$ cat src/rtl/eco32_core_mpu_cfr_trc_pkg.sv
// Shared record layout and limits for the CFR flag-change trace buffer.
package eco32_core_mpu_cfr_trc_pkg;

    localparam int unsigned REC_W        = 32;
    localparam int unsigned REC_LOST_BIT = 31;
    localparam int unsigned REC_TH_BIT   = 30;
    localparam int unsigned REC_TS_MSB   = 29;
    localparam int unsigned REC_TS_LSB   = 7;
    localparam int unsigned REC_FLAGS_W  = 7;
    localparam int unsigned REC_TS_W     = REC_TS_MSB - REC_TS_LSB + 1;

    localparam logic [7:0] DROPS_MAX = 8'd255;

    function automatic logic [REC_W-1:0] rec_pack(
        input logic                   lost,
        input logic                   th,
        input logic [REC_TS_W-1:0]    ts,
        input logic [REC_FLAGS_W-1:0] flags
    );
        return {lost, th, ts, flags};
    endfunction

endpackage

$ cat src/rtl/eco32_core_mpu_cfr_trc_fifo.sv
// First-word-fall-through FIFO; the caller guarantees wr_i is never raised when a write cannot land.
module eco32_core_mpu_cfr_trc_fifo #(
    parameter int unsigned DEPTH_LOG = 4,
    parameter int unsigned WIDTH     = 32
) (
    input  logic               clk,
    input  logic               rst,
    input  logic               wr_i,
    input  logic [WIDTH-1:0]   din_i,
    output logic               full_o,
    input  logic               rd_i,
    output logic [WIDTH-1:0]   dout_o,
    output logic               val_o,
    output logic [DEPTH_LOG:0] cnt_o
);

    localparam int unsigned DEPTH = 1 << DEPTH_LOG;

    logic [WIDTH-1:0]     mem_q [DEPTH];
    logic [DEPTH_LOG-1:0] wptr_q, wptr_d;
    logic [DEPTH_LOG-1:0] rptr_q, rptr_d;
    logic [DEPTH_LOG:0]   cnt_q, cnt_d;
    logic                 do_rd;

    assign val_o  = (cnt_q != '0);
    assign full_o = (cnt_q == (DEPTH_LOG + 1)'(DEPTH));
    assign cnt_o  = cnt_q;
    assign do_rd  = rd_i & val_o;
    // Gate the head so an unwritten entry never leaks out while empty.
    assign dout_o = val_o ? mem_q[rptr_q] : '0;

    always_comb begin
        wptr_d = wptr_q;
        rptr_d = rptr_q;
        cnt_d  = cnt_q;
        if (wr_i) begin
            wptr_d = wptr_q + DEPTH_LOG'(1);
        end
        if (do_rd) begin
            rptr_d = rptr_q + DEPTH_LOG'(1);
        end
        if (wr_i && !do_rd) begin
            cnt_d = cnt_q + (DEPTH_LOG + 1)'(1);
        end else if (!wr_i && do_rd) begin
            cnt_d = cnt_q - (DEPTH_LOG + 1)'(1);
        end
    end

    always_ff @(posedge clk or posedge rst) begin
        if (rst) begin
            wptr_q <= '0;
            rptr_q <= '0;
            cnt_q  <= '0;
        end else begin
            wptr_q <= wptr_d;
            rptr_q <= rptr_d;
            cnt_q  <= cnt_d;
        end
    end

    always_ff @(posedge clk) begin
        if (wr_i) begin
            mem_q[wptr_q] <= din_i;
        end
    end

endmodule

$ cat src/rtl/eco32_core_mpu_cfr_trc.sv
// CFR flag-change trace: timestamps and thread-tags each strobed flag update into a debug FIFO,
// tracking overflow with a lost marker, sticky flag and saturating drop counter.
module eco32_core_mpu_cfr_trc
    import eco32_core_mpu_cfr_trc_pkg::*;
#(
    parameter int unsigned     DEPTH_LOG  = 4,
    parameter int unsigned     TS_W       = 23,
    // Timestamp reset value (normally 0).
    parameter logic [TS_W-1:0] TS_RST_VAL = '0
) (
    input  logic                 clk,
    input  logic                 rst,
    input  logic                 i_en,
    input  logic                 i_stb,
    input  logic [6:0]           i_flags,
    output logic                 o_val,
    output logic [31:0]          o_data,
    input  logic                 i_ack,
    output logic [DEPTH_LOG:0]   o_cnt,
    output logic                 o_ovf,
    output logic [7:0]           o_drops,
    input  logic                 i_clr
);

    logic [TS_W-1:0] ts_q, ts_d;
    logic            th_q, th_d;
    logic            lost_q, lost_d;
    logic            ovf_q, ovf_d;
    logic [7:0]      drops_q, drops_d;

    logic            wr_req, pop, full, accept, drop;
    logic [REC_W-1:0] rec;

    assign wr_req = i_en & i_stb;
    assign pop    = o_val & i_ack;
    // A full FIFO still takes the write when the head leaves in the same cycle.
    assign accept = wr_req & (~full | pop);
    assign drop   = wr_req & ~accept;
    assign rec    = rec_pack(lost_q, th_q, ts_q, i_flags);

    always_comb begin
        ts_d    = ts_q + TS_W'(1);
        th_d    = ~th_q;
        lost_d  = lost_q;
        ovf_d   = ovf_q;
        drops_d = drops_q;
        if (accept) begin
            lost_d = 1'b0;
        end else if (drop) begin
            lost_d = 1'b1;
            ovf_d  = 1'b1;
            if (drops_q != DROPS_MAX) begin
                drops_d = drops_q + 8'd1;
            end
        end
        if (i_clr) begin
            ovf_d   = 1'b0;
            drops_d = '0;
        end
    end

    always_ff @(posedge clk or posedge rst) begin
        if (rst) begin
            ts_q    <= TS_RST_VAL;
            th_q    <= 1'b0;
            lost_q  <= 1'b0;
            ovf_q   <= 1'b0;
            drops_q <= '0;
        end else begin
            ts_q    <= ts_d;
            th_q    <= th_d;
            lost_q  <= lost_d;
            ovf_q   <= ovf_d;
            drops_q <= drops_d;
        end
    end

    eco32_core_mpu_cfr_trc_fifo #(
        .DEPTH_LOG (DEPTH_LOG),
        .WIDTH     (REC_W)
    ) u_fifo (
        .clk    (clk),
        .rst    (rst),
        .wr_i   (accept),
        .din_i  (rec),
        .full_o (full),
        .rd_i   (i_ack),
        .dout_o (o_data),
        .val_o  (o_val),
        .cnt_o  (o_cnt)
    );

    assign o_ovf   = ovf_q;
    assign o_drops = drops_q;

endmodule

$ cat config.mk
export PLATFORM = asap7
export DESIGN_NAME = eco32_core_mpu_cfr_trc
export DESIGN_NICKNAME = d
export VERILOG_FILES = /design/src/rtl/eco32_core_mpu_cfr_trc_pkg.sv /design/src/rtl/eco32_core_mpu_cfr_trc_fifo.sv /design/src/rtl/eco32_core_mpu_cfr_trc.sv
export SDC_FILE = /design/constraint.sdc
export NUM_CORES = 1
export LEC_CHECK = 0
export BUFFER_PORTS_ARGS = -buffer_cell BUFx2_ASAP7_75t_R
export CORE_ASPECT_RATIO = 1.1
export CORE_MARGIN = 1
export CORE_UTILIZATION = 66
export CORNER = WC
export DETAILED_ROUTE_END_ITERATION = 6
export GPL_ROUTABILITY_DRIVEN = 0
export HOLD_SLACK_MARGIN = 12.0
export PLACE_DENSITY = 0.86
export SLEW_MARGIN = 25
export SYNTH_ARGS = -nofsm -noshare
export SYNTH_HDL_FRONTEND = slang
export SYNTH_SLANG_ARGS = --single-unit
$ cat constraint.sdc
# times in ps, capacitances in fF
create_clock -name clk -period 910 [get_ports clk]
set_input_delay 91 -clock clk [delete_from_list [all_inputs] [get_ports clk]]
set_output_delay 91 -clock clk [all_outputs]
set_load 3 [all_outputs]
$ cat asap7_excerpts/config.mk
# Excerpt of asap7/config.mk
# The design's config.mk overrides what is set with ?=.
export DONT_USE_CELLS          = *x1p*_ASAP7* *xp*_ASAP7*
export DONT_USE_CELLS          += SDF* ICG*
export IO_PLACER_H             ?= M4
export IO_PLACER_V             ?= M5
export PLACE_DENSITY ?= 0.60
export MIN_ROUTING_LAYER       ?= M2
export MIN_CLK_ROUTING_LAYER   ?= M4
export MAX_ROUTING_LAYER       ?= M7
$ cat asap7_excerpts/tech.lef
# Excerpt of asap7/lef/asap7_tech_1x_201209.lef
LAYER M2
  TYPE ROUTING ;
  DIRECTION HORIZONTAL ;
  WIDTH 0.018 ;
  PITCH 0.045 0.036 ;
END M2
LAYER M3
  TYPE ROUTING ;
  DIRECTION VERTICAL ;
  PITCH 0.036 ;
  WIDTH 0.018 ;
END M3
LAYER M4
  TYPE ROUTING ;
  DIRECTION HORIZONTAL ;
  PITCH 0.048 ;
  WIDTH 0.024 ;
END M4
LAYER M5
  TYPE ROUTING ;
  DIRECTION VERTICAL ;
  PITCH 0.048 ;
  WIDTH 0.024 ;
END M5
LAYER M6
  TYPE ROUTING ;
  DIRECTION HORIZONTAL ;
  PITCH 0.064 ;
  WIDTH 0.032 ;
END M6
LAYER M7
  TYPE ROUTING ;
  DIRECTION VERTICAL ;
  PITCH 0.064 ;
  WIDTH 0.032 ;
  TYPE ROUTING ;
  DIRECTION VERTICAL ;
END M7
# Excerpt of asap7/lef/asap7sc7p5t_28_R_1x_220121a.lef
SITE asap7sc7p5t
  CLASS CORE ;
  SIZE 0.054 BY 0.270 ;
END asap7sc7p5t
$ cat asap7_excerpts/setRC.tcl
# Excerpt of asap7/setRC.tcl
# Resistance in kohm and capacitance in fF, per um of wire. Final timing uses extracted values instead.
set_layer_rc -layer M2 -resistance 4.62311E-02 -capacitance 1.84542E-01
set_layer_rc -layer M3 -resistance 3.63251E-02 -capacitance 1.53955E-01
set_layer_rc -layer M4 -resistance 2.03083E-02 -capacitance 1.89434E-01
set_layer_rc -layer M5 -resistance 1.93005E-02 -capacitance 1.71593E-01
set_layer_rc -layer M6 -resistance 1.18619E-02 -capacitance 1.76146E-01
set_layer_rc -layer M7 -resistance 1.25311E-02 -capacitance 1.47030E-01
set_wire_rc -signal -resistance 3.23151E-02 -capacitance 1.73323E-01
set_wire_rc -clock -resistance 5.13971E-02 -capacitance 1.44549E-01
$ cat asap7_excerpts/cells.lib
/* An excerpt, not the whole library; the values are those that the flow read. Cells: for some kinds
   of gate, the type with the most total area after synthesis (run 1). Some cells of the worst setup
   path after layout (run 1) are included. Delay tables are given for some arcs of that path, cut to
   the rows and columns near its slews and loads. Where several tables fit an arc's edges, the
   slowest sets its delay; tables that set no delay on this path are left out. The other tables are
   samples, cut to their first index points. All files have the units and conditions of the first.
   Everything else is left out. */
/* asap7/lib/NLDM/asap7sc7p5t_AO_RVT_SS_nldm_211120.lib.gz */
library (asap7sc7p5t_AO_RVT_SS_nldm_211120) {
  delay_model : table_lookup;
  capacitive_load_unit (1,ff);
  leakage_power_unit : "1pW";
  time_unit : "1ps";
  voltage_unit : "1V";
  nom_temperature : 100;
  nom_voltage : 0.63;
  operating_conditions (PVT_0P63V_100C) {
    process : 1;
    temperature : 100;
    voltage : 0.63;
  }
  lu_table_template (delay_template_7x7_x1) {
    variable_1 : input_net_transition;
    variable_2 : total_output_net_capacitance;
  }
  cell (AO222x2_ASAP7_75t_R) {
    area : 0.17496;
    pin (Y) {
      direction : output;
      function : "(A1 * A2) + (B1 * B2) + (C1 * C2)";
      max_capacitance : 92.16;
      timing () {
        related_pin : "C1";
        timing_sense : positive_unate;
        timing_type : combinational;
        when : "(A1 * !A2 * B1 * !B2 * C2)";
        cell_fall (delay_template_7x7_x1) {
          index_1 ("10, 20, 40");
          index_2 ("2.88, 5.76");
          values ( \
            "69.0067, 79.6929", \
            "71.1275, 81.8288", \
            "76.0949, 86.7875" \
          );
        }
      }
    }
    pin (A1) {
      direction : input;
      capacitance : 0.505873;
    }
    pin (A2) {
      direction : input;
      capacitance : 0.476042;
    }
    pin (B1) {
      direction : input;
      capacitance : 0.502801;
    }
    pin (B2) {
      direction : input;
      capacitance : 0.460242;
    }
    pin (C1) {
      direction : input;
      capacitance : 0.547447;
    }
    pin (C2) {
      direction : input;
      capacitance : 0.504078;
    }
  }
}
/* asap7/lib/NLDM/asap7sc7p5t_INVBUF_RVT_SS_nldm_220122.lib.gz */
library (asap7sc7p5t_INVBUF_RVT_SS_nldm_211120) {
  lu_table_template (delay_template_7x7_x1) {
    variable_1 : input_net_transition;
    variable_2 : total_output_net_capacitance;
  }
  cell (BUFx2_ASAP7_75t_R) {
    area : 0.0729;
    pin (Y) {
      direction : output;
      function : "A";
      max_capacitance : 92.16;
      timing () {
        related_pin : "A";
        timing_sense : positive_unate;
        timing_type : combinational;
        cell_fall (delay_template_7x7_x1) {
          index_1 ("20, 40");
          index_2 ("2.88, 5.76");
          values ( \
            "37.607, 45.5072", \
            "44.6455, 52.5143" \
          );
        }
      }
    }
    pin (A) {
      direction : input;
      capacitance : 0.5065;
    }
  }
}
/* asap7/lib/NLDM/asap7sc7p5t_OA_RVT_SS_nldm_211120.lib.gz */
library (asap7sc7p5t_OA_RVT_SS_nldm_211120) {
  lu_table_template (delay_template_7x7_x1) {
    variable_1 : input_net_transition;
    variable_2 : total_output_net_capacitance;
  }
  cell (OA211x2_ASAP7_75t_R) {
    area : 0.11664;
    pin (Y) {
      direction : output;
      function : "(A1 * B * C) + (A2 * B * C)";
      max_capacitance : 92.16;
      timing () {
        related_pin : "B";
        timing_sense : positive_unate;
        timing_type : combinational;
        when : "(A1 * A2 * C)";
        cell_fall (delay_template_7x7_x1) {
          index_1 ("160, 320");
          index_2 ("1.44, 2.88, 5.76");
          values ( \
            "105.545, 112.206, 122.343", \
            "141.372, 148.87, 160.256" \
          );
        }
      }
    }
    pin (A1) {
      direction : input;
      capacitance : 0.452518;
    }
    pin (A2) {
      direction : input;
      capacitance : 0.481403;
    }
    pin (B) {
      direction : input;
      capacitance : 0.364942;
    }
    pin (C) {
      direction : input;
      capacitance : 0.375156;
    }
  }
}
/* asap7/lib/NLDM/asap7sc7p5t_SEQ_RVT_SS_nldm_220123.lib */
library (asap7sc7p5t_SEQ_RVT_SS_nldm_220123) {
  lu_table_template (delay_template_7x7) {
    variable_1 : input_net_transition;
    variable_2 : total_output_net_capacitance;
  }
  power_lut_template (passive_power_template_7x1) {
    variable_1 : input_transition_time;
  }
  cell (DFFASRHQNx1_ASAP7_75t_R) {
    area : 0.37908;
    pin (QN) {
      direction : output;
      function : "IQN";
      max_capacitance : 46.08;
      timing () {
        related_pin : "CLK";
        timing_sense : non_unate;
        timing_type : rising_edge;
        cell_rise (delay_template_7x7) {
          index_1 ("20, 40");
          index_2 ("0.72, 1.44, 2.88");
          values ( \
            "80.9714, 89.1247, 102.605", \
            "87.9139, 96.0466, 109.524" \
          );
        }
      }
    }
    pin (CLK) {
      direction : input;
      capacitance : 0.433982;
    }
    pin (D) {
      direction : input;
      capacitance : 0.527811;
    }
    pin (RESETN) {
      direction : input;
      capacitance : 0.704025;
    }
    pin (SETN) {
      direction : input;
      capacitance : 1.02641;
    }
    ff (IQN,IQNN) {
      clear : "!SETN";
      clocked_on : "CLK";
      next_state : "!D";
      preset : "!RESETN";
    }
  }
  cell (DFFHQNx1_ASAP7_75t_R) {
    area : 0.2916;
    leakage_power () {
      value : 3148.24;
    }
    pin (QN) {
      direction : output;
      function : "IQN";
      max_capacitance : 46.08;
    }
    pin (CLK) {
      direction : input;
      capacitance : 0.446638;
      internal_power () {
        when : "(!D * !QN)";
        fall_power (passive_power_template_7x1) {
          index_1 ("5, 10, 20");
          values ( \
            "0.451302, 0.449199, 0.445102" \
          );
        }
      }
    }
    pin (D) {
      direction : input;
      capacitance : 0.524726;
    }
    ff (IQN,IQNN) {
      clocked_on : "CLK";
      next_state : "!D";
    }
  }
}
/* asap7/lib/NLDM/asap7sc7p5t_SIMPLE_RVT_SS_nldm_211120.lib.gz */
library (asap7sc7p5t_SIMPLE_RVT_SS_nldm_211120) {
  lu_table_template (delay_template_7x7_x1) {
    variable_1 : input_net_transition;
    variable_2 : total_output_net_capacitance;
  }
  power_lut_template (power_template_7x7_x1) {
    variable_1 : input_transition_time;
    variable_2 : total_output_net_capacitance;
  }
  cell (AND2x2_ASAP7_75t_R) {
    area : 0.08748;
    leakage_power () {
      value : 2258.46;
    }
    pin (Y) {
      direction : output;
      function : "(A * B)";
      max_capacitance : 92.16;
      timing () {
        related_pin : "A";
        timing_sense : positive_unate;
        timing_type : combinational;
        cell_fall (delay_template_7x7_x1) {
          index_1 ("20, 40");
          index_2 ("11.52, 23.04, 46.08");
          values ( \
            "62.2518, 90.4581, 146.419", \
            "69.66, 97.8873, 153.835" \
          );
        }
      }
    }
    pin (A) {
      direction : input;
      capacitance : 0.447496;
    }
    pin (B) {
      direction : input;
      capacitance : 0.490388;
    }
  }
  cell (NAND2x1_ASAP7_75t_R) {
    area : 0.08748;
    leakage_power () {
      value : 1019.9;
    }
    pin (Y) {
      direction : output;
      function : "(!A) + (!B)";
      max_capacitance : 46.08;
      internal_power () {
        related_pin : "B";
        rise_power (power_template_7x7_x1) {
          index_1 ("5, 10, 20");
          index_2 ("0.72, 1.44, 2.88");
          values ( \
            "0.154834, 0.159677, 0.1632", \
            "0.148475, 0.154539, 0.158739", \
            "0.143537, 0.146808, 0.152931" \
          );
        }
      }
    }
    pin (A) {
      direction : input;
      capacitance : 0.924899;
    }
    pin (B) {
      direction : input;
      capacitance : 0.924444;
    }
  }
  cell (OR4x1_ASAP7_75t_R) {
    area : 0.10206;
    pin (Y) {
      direction : output;
      function : "(A) + (B) + (C) + (D)";
      max_capacitance : 46.08;
      timing () {
        related_pin : "B";
        timing_sense : positive_unate;
        timing_type : combinational;
        cell_fall (delay_template_7x7_x1) {
          index_1 ("20, 40, 80");
          index_2 ("0.72, 1.44, 2.88");
          values ( \
            "56.2461, 62.5703, 72.6589", \
            "60.2463, 66.5584, 76.6712", \
            "68.0551, 74.5163, 84.7357" \
          );
        }
      }
    }
    pin (A) {
      direction : input;
      capacitance : 0.553988;
    }
    pin (B) {
      direction : input;
      capacitance : 0.50988;
    }
    pin (C) {
      direction : input;
      capacitance : 0.505853;
    }
    pin (D) {
      direction : input;
      capacitance : 0.524946;
    }
  }
}
# After elaboration in Yosys (flattened, before gate mapping)

Memory sizes are Yosys's and may differ from the RTL's.
Index checks and enable logic that the tools add are counted.

Register bits after elaboration: 47
Memory bits (writable): 512
Input bits: 13
Output and inout port bits: 47
Logic and storage cells: 50
Memories: 1

Add/subtract/negate cells: 6
Equality and inequality tests: 3
Mux-type cells: 13
Bitwise operators: 8
Reductions and logical operators: 11

Memories:

| name         | words | bits a word | read ports | clocked after memory_dff | wr ports | RTL line                          | RTL |
|---|---|---|---|---|---|---|---|
| u_fifo.mem_q | 16    | 32          | 1          | 0                        | 1        | eco32_core_mpu_cfr_trc_fifo.sv:19 | `logic [WIDTH-1:0] mem_q [DEPTH];` |

Operators with widths:

| kind                                             | number |
|---|---|
| two-way mux 32 bit                               | 1 |
| two-way mux 8 bit                                | 4 |
| adder 23 x 1 -> 23 bit, second input constant    | 1 |
| two-way mux 5 bit                                | 2 |
| adder 4 x 1 -> 4 bit, second input constant      | 2 |
| adder 8 x 1 -> 8 bit, second input constant      | 1 |
| != test 8 bit, second input constant             | 1 |
| nonzero test 2 bit                               | 4 |
| two-way mux 1 bit                                | 6 |
| adder 5 x 1 -> 5 bit, second input constant      | 1 |
| equality test 5 bit, second input constant       | 1 |
| nonzero test 5 bit                               | 1 |
| subtractor 5 x 1 -> 5 bit, second input constant | 1 |
| bitwise AND 1 bit                                | 4 |
| inverter 1 bit                                   | 3 |
| AND reduction 3 bit                              | 1 |
| logical AND 1 bit                                | 2 |
| zero test 1 bit                                  | 2 |
| != test 2 bit, second input constant             | 1 |
| AND reduction 2 bit                              | 1 |
| OR 1 bit                                         | 1 |

# Depth between registers and ports, before layout

Gate-level depths: netlist (run 1).

Depth after elaboration: 9
Gate-level depth with buffers: 11
Depth with buffers taken out: 10

# Hierarchy

From an unflattened synthesis (run 1), not the netlist that was laid out.

Cell total of the unflattened synthesis: 2939
Area total of the unflattened synthesis: 373.073 sq um

By module, submodules not included:

| module                      | instances | cells an instance | area each (sq um) | sequential area each (sq um) |
|---|---|---|---|---|
| eco32_core_mpu_cfr_trc_fifo | 1         | 2769              | 348.156           | 154.227 |
| eco32_core_mpu_cfr_trc      | 1         | 170               | 24.917            | 12.889 |

# Worst setup path before layout (run 1)

OpenSTA, ideal clock, no wires.

Kind: flip-flop to flip-flop
Start point: register u_fifo.cnt_q[1], in the netlist u_fifo.cnt_o[1]
End point: register u_fifo.cnt_q[3], in the netlist u_fifo.cnt_o[3]
Library setup time: 34.6 ps
Data arrival time: 627.7 ps
Data required time: 875.4 ps
Slack: 247.7 ps
Cell stages (with the launch flop): 12
Path buffers: 1
Clock period less this slack: 662.3 ps
Cell sequence: DFFASRHQNx1 AND5x1 INVx1 AO21x1 BUFx2 INVx1 FAx1 FAx1 INVx1 OR3x1 OA211x2 XNOR2x2

Cells in the longest elaborated chain, start to end: 7
Elaborated cells on any way between the ends: 15
Classes of those cells: add/sub: 2; eq/ne: 1; mux: 2; bitwise: 4; reduce/logical: 6

Ends and longest elaborated chain:

| item                         | RTL line                                                        | RTL |
|---|---|---|
| start, declared              | eco32_core_mpu_cfr_trc_fifo.sv:22                               | `logic [DEPTH_LOG:0] cnt_q, cnt_d;` |
| start signal, assigned       | eco32_core_mpu_cfr_trc_fifo.sv:57                               | `cnt_q <= cnt_d;` |
| nonzero test 5 bit *         | eco32_core_mpu_cfr_trc_fifo.sv:25                               | `assign val_o = (cnt_q != '0);` |
| named net o_val              | eco32_core_mpu_cfr_trc.sv:16                                    | `output logic o_val,` |
| bitwise AND 1 bit *          | eco32_core_mpu_cfr_trc_fifo.sv:28, eco32_core_mpu_cfr_trc.sv:35 |  |
| OR 1 bit                     | eco32_core_mpu_cfr_trc.sv:37                                    | `assign accept = wr_req & (~full \| pop);` |
| bitwise AND 1 bit            | eco32_core_mpu_cfr_trc.sv:37                                    |  |
| zero test 1 bit              | eco32_core_mpu_cfr_trc_fifo.sv:44                               | `end else if (!wr_i && do_rd) begin` |
| logical AND 1 bit            | eco32_core_mpu_cfr_trc_fifo.sv:44                               |  |
| nonzero test 2 bit (no line) | n/a                                                             |  |

Mark *: on every way through the listed nets, which the timed path passes. The rest lies on a longest branch. The select of a mux whose other input is x is not followed.
A chain may end at the register's enable or synchronous reset.

# Worst setup path after layout (run 1)

Start point: register u_fifo.rptr_q[0]
End point: output o_data[6]

Cells in the longest elaborated chain, start to end: 2

Ends and longest elaborated chain:

| item                      | RTL line                          | RTL |
|---|---|---|
| start, declared           | eco32_core_mpu_cfr_trc_fifo.sv:21 | `logic [DEPTH_LOG-1:0] rptr_q, rptr_d;` |
| start signal, assigned    | eco32_core_mpu_cfr_trc_fifo.sv:56 | `rptr_q <= rptr_d;` |
| memory read (16 x 32 bit) | n/a                               |  |
| two-way mux 32 bit        | eco32_core_mpu_cfr_trc_fifo.sv:30 | `assign dout_o = val_o ? mem_q[rptr_q] : '0;` |
| end, declared             | eco32_core_mpu_cfr_trc.sv:17      | `output logic [31:0] o_data,` |

No other way between the ends.

# Use of the excerpt's cells after synthesis (run 1)

Cells by type:

| cell                          | number | area of all instances (sq um) |
|---|---|---|
| DFFHQNx1                      | 512    | 149.299 |
| NAND2x1                       | 415    | 36.304 |
| AND2x2                        | 266    | 23.270 |
| OA211x2                       | 193    | 22.512 |
| BUFx2                         | 251    | 18.298 |
| DFFASRHQNx1                   | 47     | 17.817 |
| AO222x2                       | 32     | 5.599 |
| OR4x1                         | 45     | 4.593 |
| types not in the excerpt (22) | 1174   | 102.162 |
| all cells                     | 2935   | 379.853 |

# Slew, load and delay along the final worst setup path (run 1)

Loads are pin plus wire capacitance. Wire resistance can move a delay away from a plain table lookup.

Kind: flip-flop to output port
Clock arrival at the launching flip-flop: 148.7 ps

Arcs:

| cell        | arc       | transitions  | input wire delay (ps) | input transition (ps) | fanout | load capacitance (fF) | cell delay (ps) | output arrival (ps) |
|---|---|---|---|---|---|---|---|---|
| DFFASRHQNx1 | CLK -> QN | rise -> rise | 0.0                   | 26.9                  | 2      | 1.77                  | 94.5            | 243.2 |
| BUFx5       | A -> Y    | rise -> rise | 0.1                   | 46.6                  | 69     | 56.10                 | 95.3            | 338.6 |
| INVx2       | A -> Y    | rise -> fall | 4.9                   | 189.0                 | 2      | 1.22                  | 31.1            | 374.6 |
| AND2x2      | A -> Y    | fall -> fall | 0.0                   | 38.0                  | 32     | 28.19                 | 106.3           | 480.9 |
| OA211x2     | B -> Y    | fall -> fall | 4.8                   | 160.3                 | 1      | 0.64                  | 101.9           | 587.6 |
| OR4x1       | B -> Y    | fall -> fall | 0.1                   | 24.9                  | 1      | 1.62                  | 64.7            | 652.4 |
| AO222x2     | C1 -> Y   | fall -> fall | 0.3                   | 32.2                  | 1      | 3.00                  | 74.2            | 726.9 |
| BUFx2       | A -> Y    | fall -> fall | 1.2                   | 34.4                  | 1      | 3.18                  | 43.4            | 771.5 |

Data arrival time: 771.7 ps
Data required time: 819.0 ps
Slack: 47.3 ps

==> flow_summary_export.csv, run 1 <==
group,metric,value,unit
run_status,status,"finished, final reports clean",
floorplan,boundaryPins,60,
critical_path,criticalPathCategory,"reg2out",
clock_tree,cts_buffers,30,
sta,relSlewSlack,26.0,%
critical_path,path_cells,"BUFx5 > INVx2 > AND2x2 > OA211x2 > OR4x1 > AO222x2 > BUFx2",
synthesis,yosysTopAreaCell,"DFFHQNx1",
critical_path,timing.rr.end,"u_fifo.cnt_o[3]",
clock_tree,ctsHoldBuffers,14,
critical_path,endpoint_kind,"output port",
routing,drtPass1Iterations,4,
placed_design,placed_cell_area,384,um^2
critical_path,crit_required,819,ps
sta,finalSetupViolCount,0,
critical_path,r2r_setup_slack,208,ps
synthesis,synth_comb_area_leader,"compound AO/OA/AOI/OAI gates",
clock_tree,clock_sinks,559,
sta,finalCritPeriodShare,94.8,%
routing,vias,25900,
synthesis,syn_inst,2935,
hold_path,hp-class,"in2async",
synthesis,synthAdderAreaFrac,0.107,%
clock_tree,clk_pin_slew,27,ps
synthesis,netlist_area,380,um^2
floorplan,rows,92,
global_routing,grt_pass1_wl,12.2,mm
placed_design,dp_hpwl,5.04,mm
clock_tree,cts_buffer_depth,3,
power_and_ir_drop,seqPwrFrac,42.8,%
critical_path,crit_buf_inv,3,
synthesis,ys_seq_elements,559,
critical_path,crit_family,"compound AO/OA/AOI/OAI gates",
finish,area_growth_syn_to_layout,5.70,%
power_and_ir_drop,p_int,1.89,mW
floorplan,fp.dieW,24.9,um
placed_design,io_buffers,59,
finish,drive_gt1_share,33.8,%
finish,diodes,0,
finish,post_layout_nonfiller_instances,3174,
routing,wl_per_cell,2.50,um
floorplan,dieArea,676,um^2
finish,fin_nets,2982,
synthesis,netlist_top_cells_area,"DFFHQNx1, NAND2x1, AND2x2",
critical_path,reg2reg_from,"u_fifo.cnt_o[1]",
global_routing,grt_pass1_vias,23600,
routing,routed.top_layer,"M7",
routing,drt-initial-drc-count,669,
synthesis,synthDistinctLibCells,30,
clock_tree,cts_setup_buffers,0,
global_routing,track_usage,13.9,%
synthesis,synth_area_per_cell,0.129,um^2
sta,fin_setup_tns,0,ps
global_routing,grt_max_degree,73,
global_routing,grt_overflow_total,0,
flow_run,cap_violations,0,
critical_path,cpPeakStageDelay,106,ps
placed_design,pre_cts_ws,208,ps
power_and_ir_drop,p_comb_share,42.4,%
power_and_ir_drop,p_sw_share,32.8,%
sta,slew_violations,0,
synthesis,synth_top_area_share,39.3,%
routing,wl_m3,3.99,mm
sta,finClkSkew,17.3,ps
synthesis,synth_compound_area_share,25.2,%
sta,period_needed,863,ps
clock_tree,cts_tree,"done",
critical_path,crit_slowest_cell,"AND2x2",
floorplan,dieHeight,27.2,um
sta,timing.fmax,1160,MHz
floorplan,core_area,567,um^2
critical_path,crit_path_max_fanout,69,
power_and_ir_drop,peakVddDrop,2.83,mV
critical_path,cp.arrival,772,ps
routing,viasPerCell,8.16,
sta,whs,19.8,ps
routing,wl_m4,1.08,mm
synthesis,synth-simple-area-share,21.3,%
power_and_ir_drop,power.density,7030,mW/mm^2
sta,finalWorstSetupSlack,47.3,ps
finish,final_design_area_no_fill,401,um^2
clock_tree,cts_max_level,1,
synthesis,synth_xor_area_share,1.10,%
synthesis,ys_seq_area_share,44.0,%
critical_path,ff2ff_path_depth,10,
routing,final_antenna_net_count,0,
floorplan,start_util,66.9,%
clock_tree,clock_latency,149,ps
clock_tree,cts-resized-gates,0,
sta,finalHoldViolCount,0,
power_and_ir_drop,p_leak,4950,nW
routing,drc,0,
power_and_ir_drop,power.switching,0.927,mW
placed_design,dp.cells,3078,
critical_path,critPathLaunchType,"register",
routing,drt_wl_total,7.93,mm
clock_tree,root_buffer,"BUFx8",
routing,drt-m2-wl,2.66,mm
sta,worst_slew_pin_slew,237,ps
finish,final_common_cell,"DFFHQNx1",
synthesis,synth_warnings,1,
finish,mostFrequentLayoutCells,"DFFHQNx1, NAND2x1, INVx1, AND2x2, AO21x1",
sta,rsz0062_at_grt,"false",
power_and_ir_drop,p_clk_share,14.8,%
[synthesized netlist by cell type]
library cell	number
OAI21x1	9
BUFx6f	1
DFFHQNx1	512
OR3x2	1
FAx1	2
OA21x2	221
AO222x2	32
XOR2x2	15
OR3x1	26
AOI21x1	196
AO21x1	238
OR2x2	6
AND5x1	4
BUFx4f	1
DFFASRHQNx1	47
OA211x2	193
XNOR2x2	11
INVx1	287
AND2x2	266
AND4x1	15
NOR2x1	121
NAND2x1	415
OA22x2	1
OR4x1	45
BUFx3	1
AOI211x1	2
BUFx2	251
OR5x1	2
TIEHIx1	1
AND3x1	13
[how the worst max path moves through the flow]
| stage | start | end | slack [ps] | cells past startpoint |
|---|---|---|---|---|
| 2_1_floorplan | u_fifo.cnt_o[1] | u_fifo.cnt_o[3] | 248 | 11 |
| 3_3_place_gp | u_fifo.cnt_o[1] | o_data[10] | 205 | 6 |
| 3_5_place_dp | u_fifo.rptr_q[0] | o_data[6] | 208 | 7 |
| 4_1_cts | u_fifo.rptr_q[0] | o_data[6] | 44 | 7 |
| 5_1_grt | u_fifo.rptr_q[0] | o_data[30] | 30 | 7 |
| 6_report | u_fifo.rptr_q[0] | o_data[6] | 47 | 7 |
[power groups by stage]
| stage | registers (mW) | logic [mW] | clock network (mW) |
|---|---|---|---|
| floorplan | 1.20 | 1.00 | 0 |
| global placement | 1.22 | 1.14 | 0 |
| detailed placement | 1.23 | 1.16 | 0 |
| CTS | 1.21 | 1.17 | 0.418 |
| global route | 1.22 | 1.25 | 0.434 |
| finish | 1.21 | 1.20 | 0.418 |
[area by class of cell]
cell class,instances,area (um^2)
inverters,287,12.6
multi-input cells,1834,181
tie cells,47,2.06
repair buffers,208,20.0
flip-flops and latches,559,167
clock inverters,8,0.671
clock buffers,47,12.2
fillers,2612,166
well taps,184,5.37
[state kept, by name (all words and copies together) (netlist names)]
| register | flops |
|---|---|
| u_fifo.wptr_q | 4 |
| th_q | 1 |
| u_fifo.rptr_q | 4 |
| o_ovf | 1 |
| u_fifo.mem_q | 512 |
| lost_q | 1 |
| ts_q | 23 |
| o_drops | 8 |
| u_fifo.cnt_o | 5 |
[worst register-to-register path, stage by stage (launching register included)]
cell and delay, ps:
DFFASRHQNx1 121, AND5x1 94, INVx1 50, AO21x1 70, INVx1 48, FAx1 57, FAx1 70, INVx1 26
OR3x1 46, OA211x2 50, XNOR2x2 46
[cell families after synthesis]
family | Yosys count
AOI/OAI and AO/OA | 892
xor gates and xnor gates | 26
and+or+nand+nor | 914
other | 1
DFF | 559
adders and majority gates | 2
buffers and inverters | 541
[layer usage]
| layer | up-vias | GRT usage, % |
|---|---|---|
| M7 | - | 0.0909 |
| M6 | 2 | 0.0370 |
| M5 | 2 | 2.55 |
| M4 | 164 | 2.16 |
| M3 | 1837 | 29.5 |
| M2 | 14200 | 33.2 |
| M1 | 9659 | - |
[stage by stage]
| step | util, % | power (mW) |
|---|---|---|
| 2_1_floorplan | - | 2.20 |
| 3_3_place_gp | 66.8 | 2.37 |
| 3_5_place_dp | 67.7 | 2.39 |
| 4_1_cts | 70.1 | 2.80 |
| 5_1_grt | 70.8 | 2.90 |
| 6_report | 70.8 | 2.82 |
(Power assumes the default switching activity.)
==> run 2, diff against run 1 <==
Settings changed: REMOVE_ABC_BUFFERS set to 1, TNS_END_PERCENT set to 100.
==> run 2 against run 1 <==
First-iteration DRC count fell by 11%. Die area unchanged. Non-clock buffer count shrank 10. Final cell count fell by 0.38%. Clock skew grew 0.44 ps. Power fell by 0.98%. Hold slack lost 3.6 ps. Critical endpoint is now o_data[27]. Largest power group unchanged.
==> flow_summary_export.csv, run 2 (synthesis results as in run 1) <==
group,metric,value,unit
run_status,status,"finished, final reports clean",
floorplan,start_util,66.9,%
finish,largest_reg_flops,512,
routing,drc,0,
sta,finalSetupViolCount,0,
finish,regMostFlops,"u_fifo.mem_q",
routing,vias,25800,
clock_tree,cts_setup_buffers,0,
routing,drt-initial-drc-count,594,
routing,final_antenna_net_count,0,
finish,final_common_cell,"DFFHQNx1",
placed_design,dp.cells,3075,
hold_path,hp-class,"in2async",
finish,drive_gt1_share,33.5,%
floorplan,rows,92,
clock_tree,clock_sinks,559,
power_and_ir_drop,power.density,6980,mW/mm^2
critical_path,crit_path_max_fanout,69,
sta,relSlewSlack,24.5,%
critical_path,endpoint_kind,"output port",
routing,drt_wl_total,7.83,mm
clock_tree,cts_max_level,1,
sta,whs,16.2,ps
sta,fin_setup_tns,0,ps
placed_design,dp_hpwl,4.96,mm
clock_tree,clk_pin_slew,26,ps
routing,viasPerCell,8.15,
finish,diodes,0,
floorplan,dieArea,676,um^2
sta,slew_violations,0,
finish,fin_util,70.6,%
global_routing,grt_overflow_total,0,
finish,fin_nets,2971,
floorplan,fp.dieW,24.9,um
finish,area_growth_syn_to_layout,5.47,%
critical_path,cp.arrival,746,ps
sta,rsz0062_at_grt,"false",
clock_tree,cts_buffers,29,
placed_design,io_buffers,59,
flow_run,cap_violations,0,
clock_tree,cts_tree,"done",
sta,timing.fmax,1200,MHz
sta,finClkSkew,17.7,ps
routing,drtPass1Iterations,4,
sta,worst_slew_pin_slew,241,ps
global_routing,grt_max_degree,107,
sta,finalHoldViolCount,0,
finish,mostFrequentLayoutCells,"DFFHQNx1, NAND2x1, INVx1, AND2x2, AO21x1",
global_routing,track_usage,13.7,%
critical_path,critPathLaunchType,"register",
power_and_ir_drop,peakVddDrop,2.37,mV
critical_path,crit_required,819,ps
routing,wl_per_cell,2.48,um
clock_tree,clock_latency,149,ps
floorplan,core_area,567,um^2
finish,post_layout_nonfiller_instances,3162,
global_routing,grt_pass1_wl,12.1,mm
floorplan,dieHeight,27.2,um
sta,finalCritPeriodShare,91.9,%
critical_path,criticalPathCategory,"reg2out",
global_routing,grt_pass1_vias,23200,
floorplan,boundaryPins,60,
power_and_ir_drop,p_leak,4930,nW
clock_tree,root_buffer,"BUFx8",
clock_tree,cts_buffer_depth,3,
sta,period_needed,837,ps
-- run 2: cell types whose count changed in the layout (fill, tap and decap cells not counted), sizes merged --
cell,change
BUF,-13
INV,+1
-- run 2: area by class of cell --
type	instances	area, um^2
Tap cell	184	5.37
Sequential cell	559	167
Multi-Input combinational cell	1834	181
Tie cell	47	2.06
Clock buffer	44	11.2
Fill cell	2679	167
Clock inverter	9	0.656
Inverter	287	12.6
Timing Repair Buffer	198	20.1
-- run 2: path summary, 6_finish.rpt --
kind,cells after the start,startpoint,end,slack (ps)
min in group clk,5,i_clr,o_drops[6],20
min reg2reg,1,u_fifo.mem_q[9][22],u_fifo.mem_q[9][22],79
max,7,u_fifo.rptr_q[0],o_data[27],73
min,4,rst,u_fifo.cnt_o[1],16
max in group asynchronous,7,rst,th_q,686
max reg2reg,9,u_fifo.cnt_o[1],u_fifo.cnt_o[3],221
-- run 2: per-stage QoR --
stage / area, um^2 / total power, mW / setup slack [ps]
after floorplan: 363 / 2.13 / -2375
after global placement: 378 / 2.35 / 218
after detailed placement: 384 / 2.38 / 234
after CTS: 397 / 2.76 / 77.5
after global routing: 401 / 2.87 / 55.2
final: 401 / 2.80 / 73.3
-- run 2: per-layer routing --
metal / part of all wire, % / wire length [um] / global-route usage (%)
M7: 0 / 0 / 0
M3: 51 / 3980 / 29.5
M2: 34 / 2660 / 33.0
M5: 1.2 / 93 / 1.49
M6: 0 / 0 / 0
M4: 14 / 1090 / 2.47
-- run 2: worst max-delay path, stage by stage (launching register included) --
cell and delay [ps]:
DFFASRHQNx1 99, BUFx6f 90, INVx3 26, AND2x2 105, OA211x2 103, OR4x1 63
AO222x2 63, BUFx2 39
-- run 2: where the power goes --
group	switching [mW]	leakage [nW]	internal, mW	total [mW]
Clock	0.192	249	0.206	0.398
Sequential	0.158	1690	1.05	1.21
Combinational	0.565	2990	0.625	1.19
-- run 2: what timing repair did --
item / in CTS / in global routing
hold buffers: 14 / 0
resized for setup: 0 / 0
endpoints found under the hold margin: 81 / 0
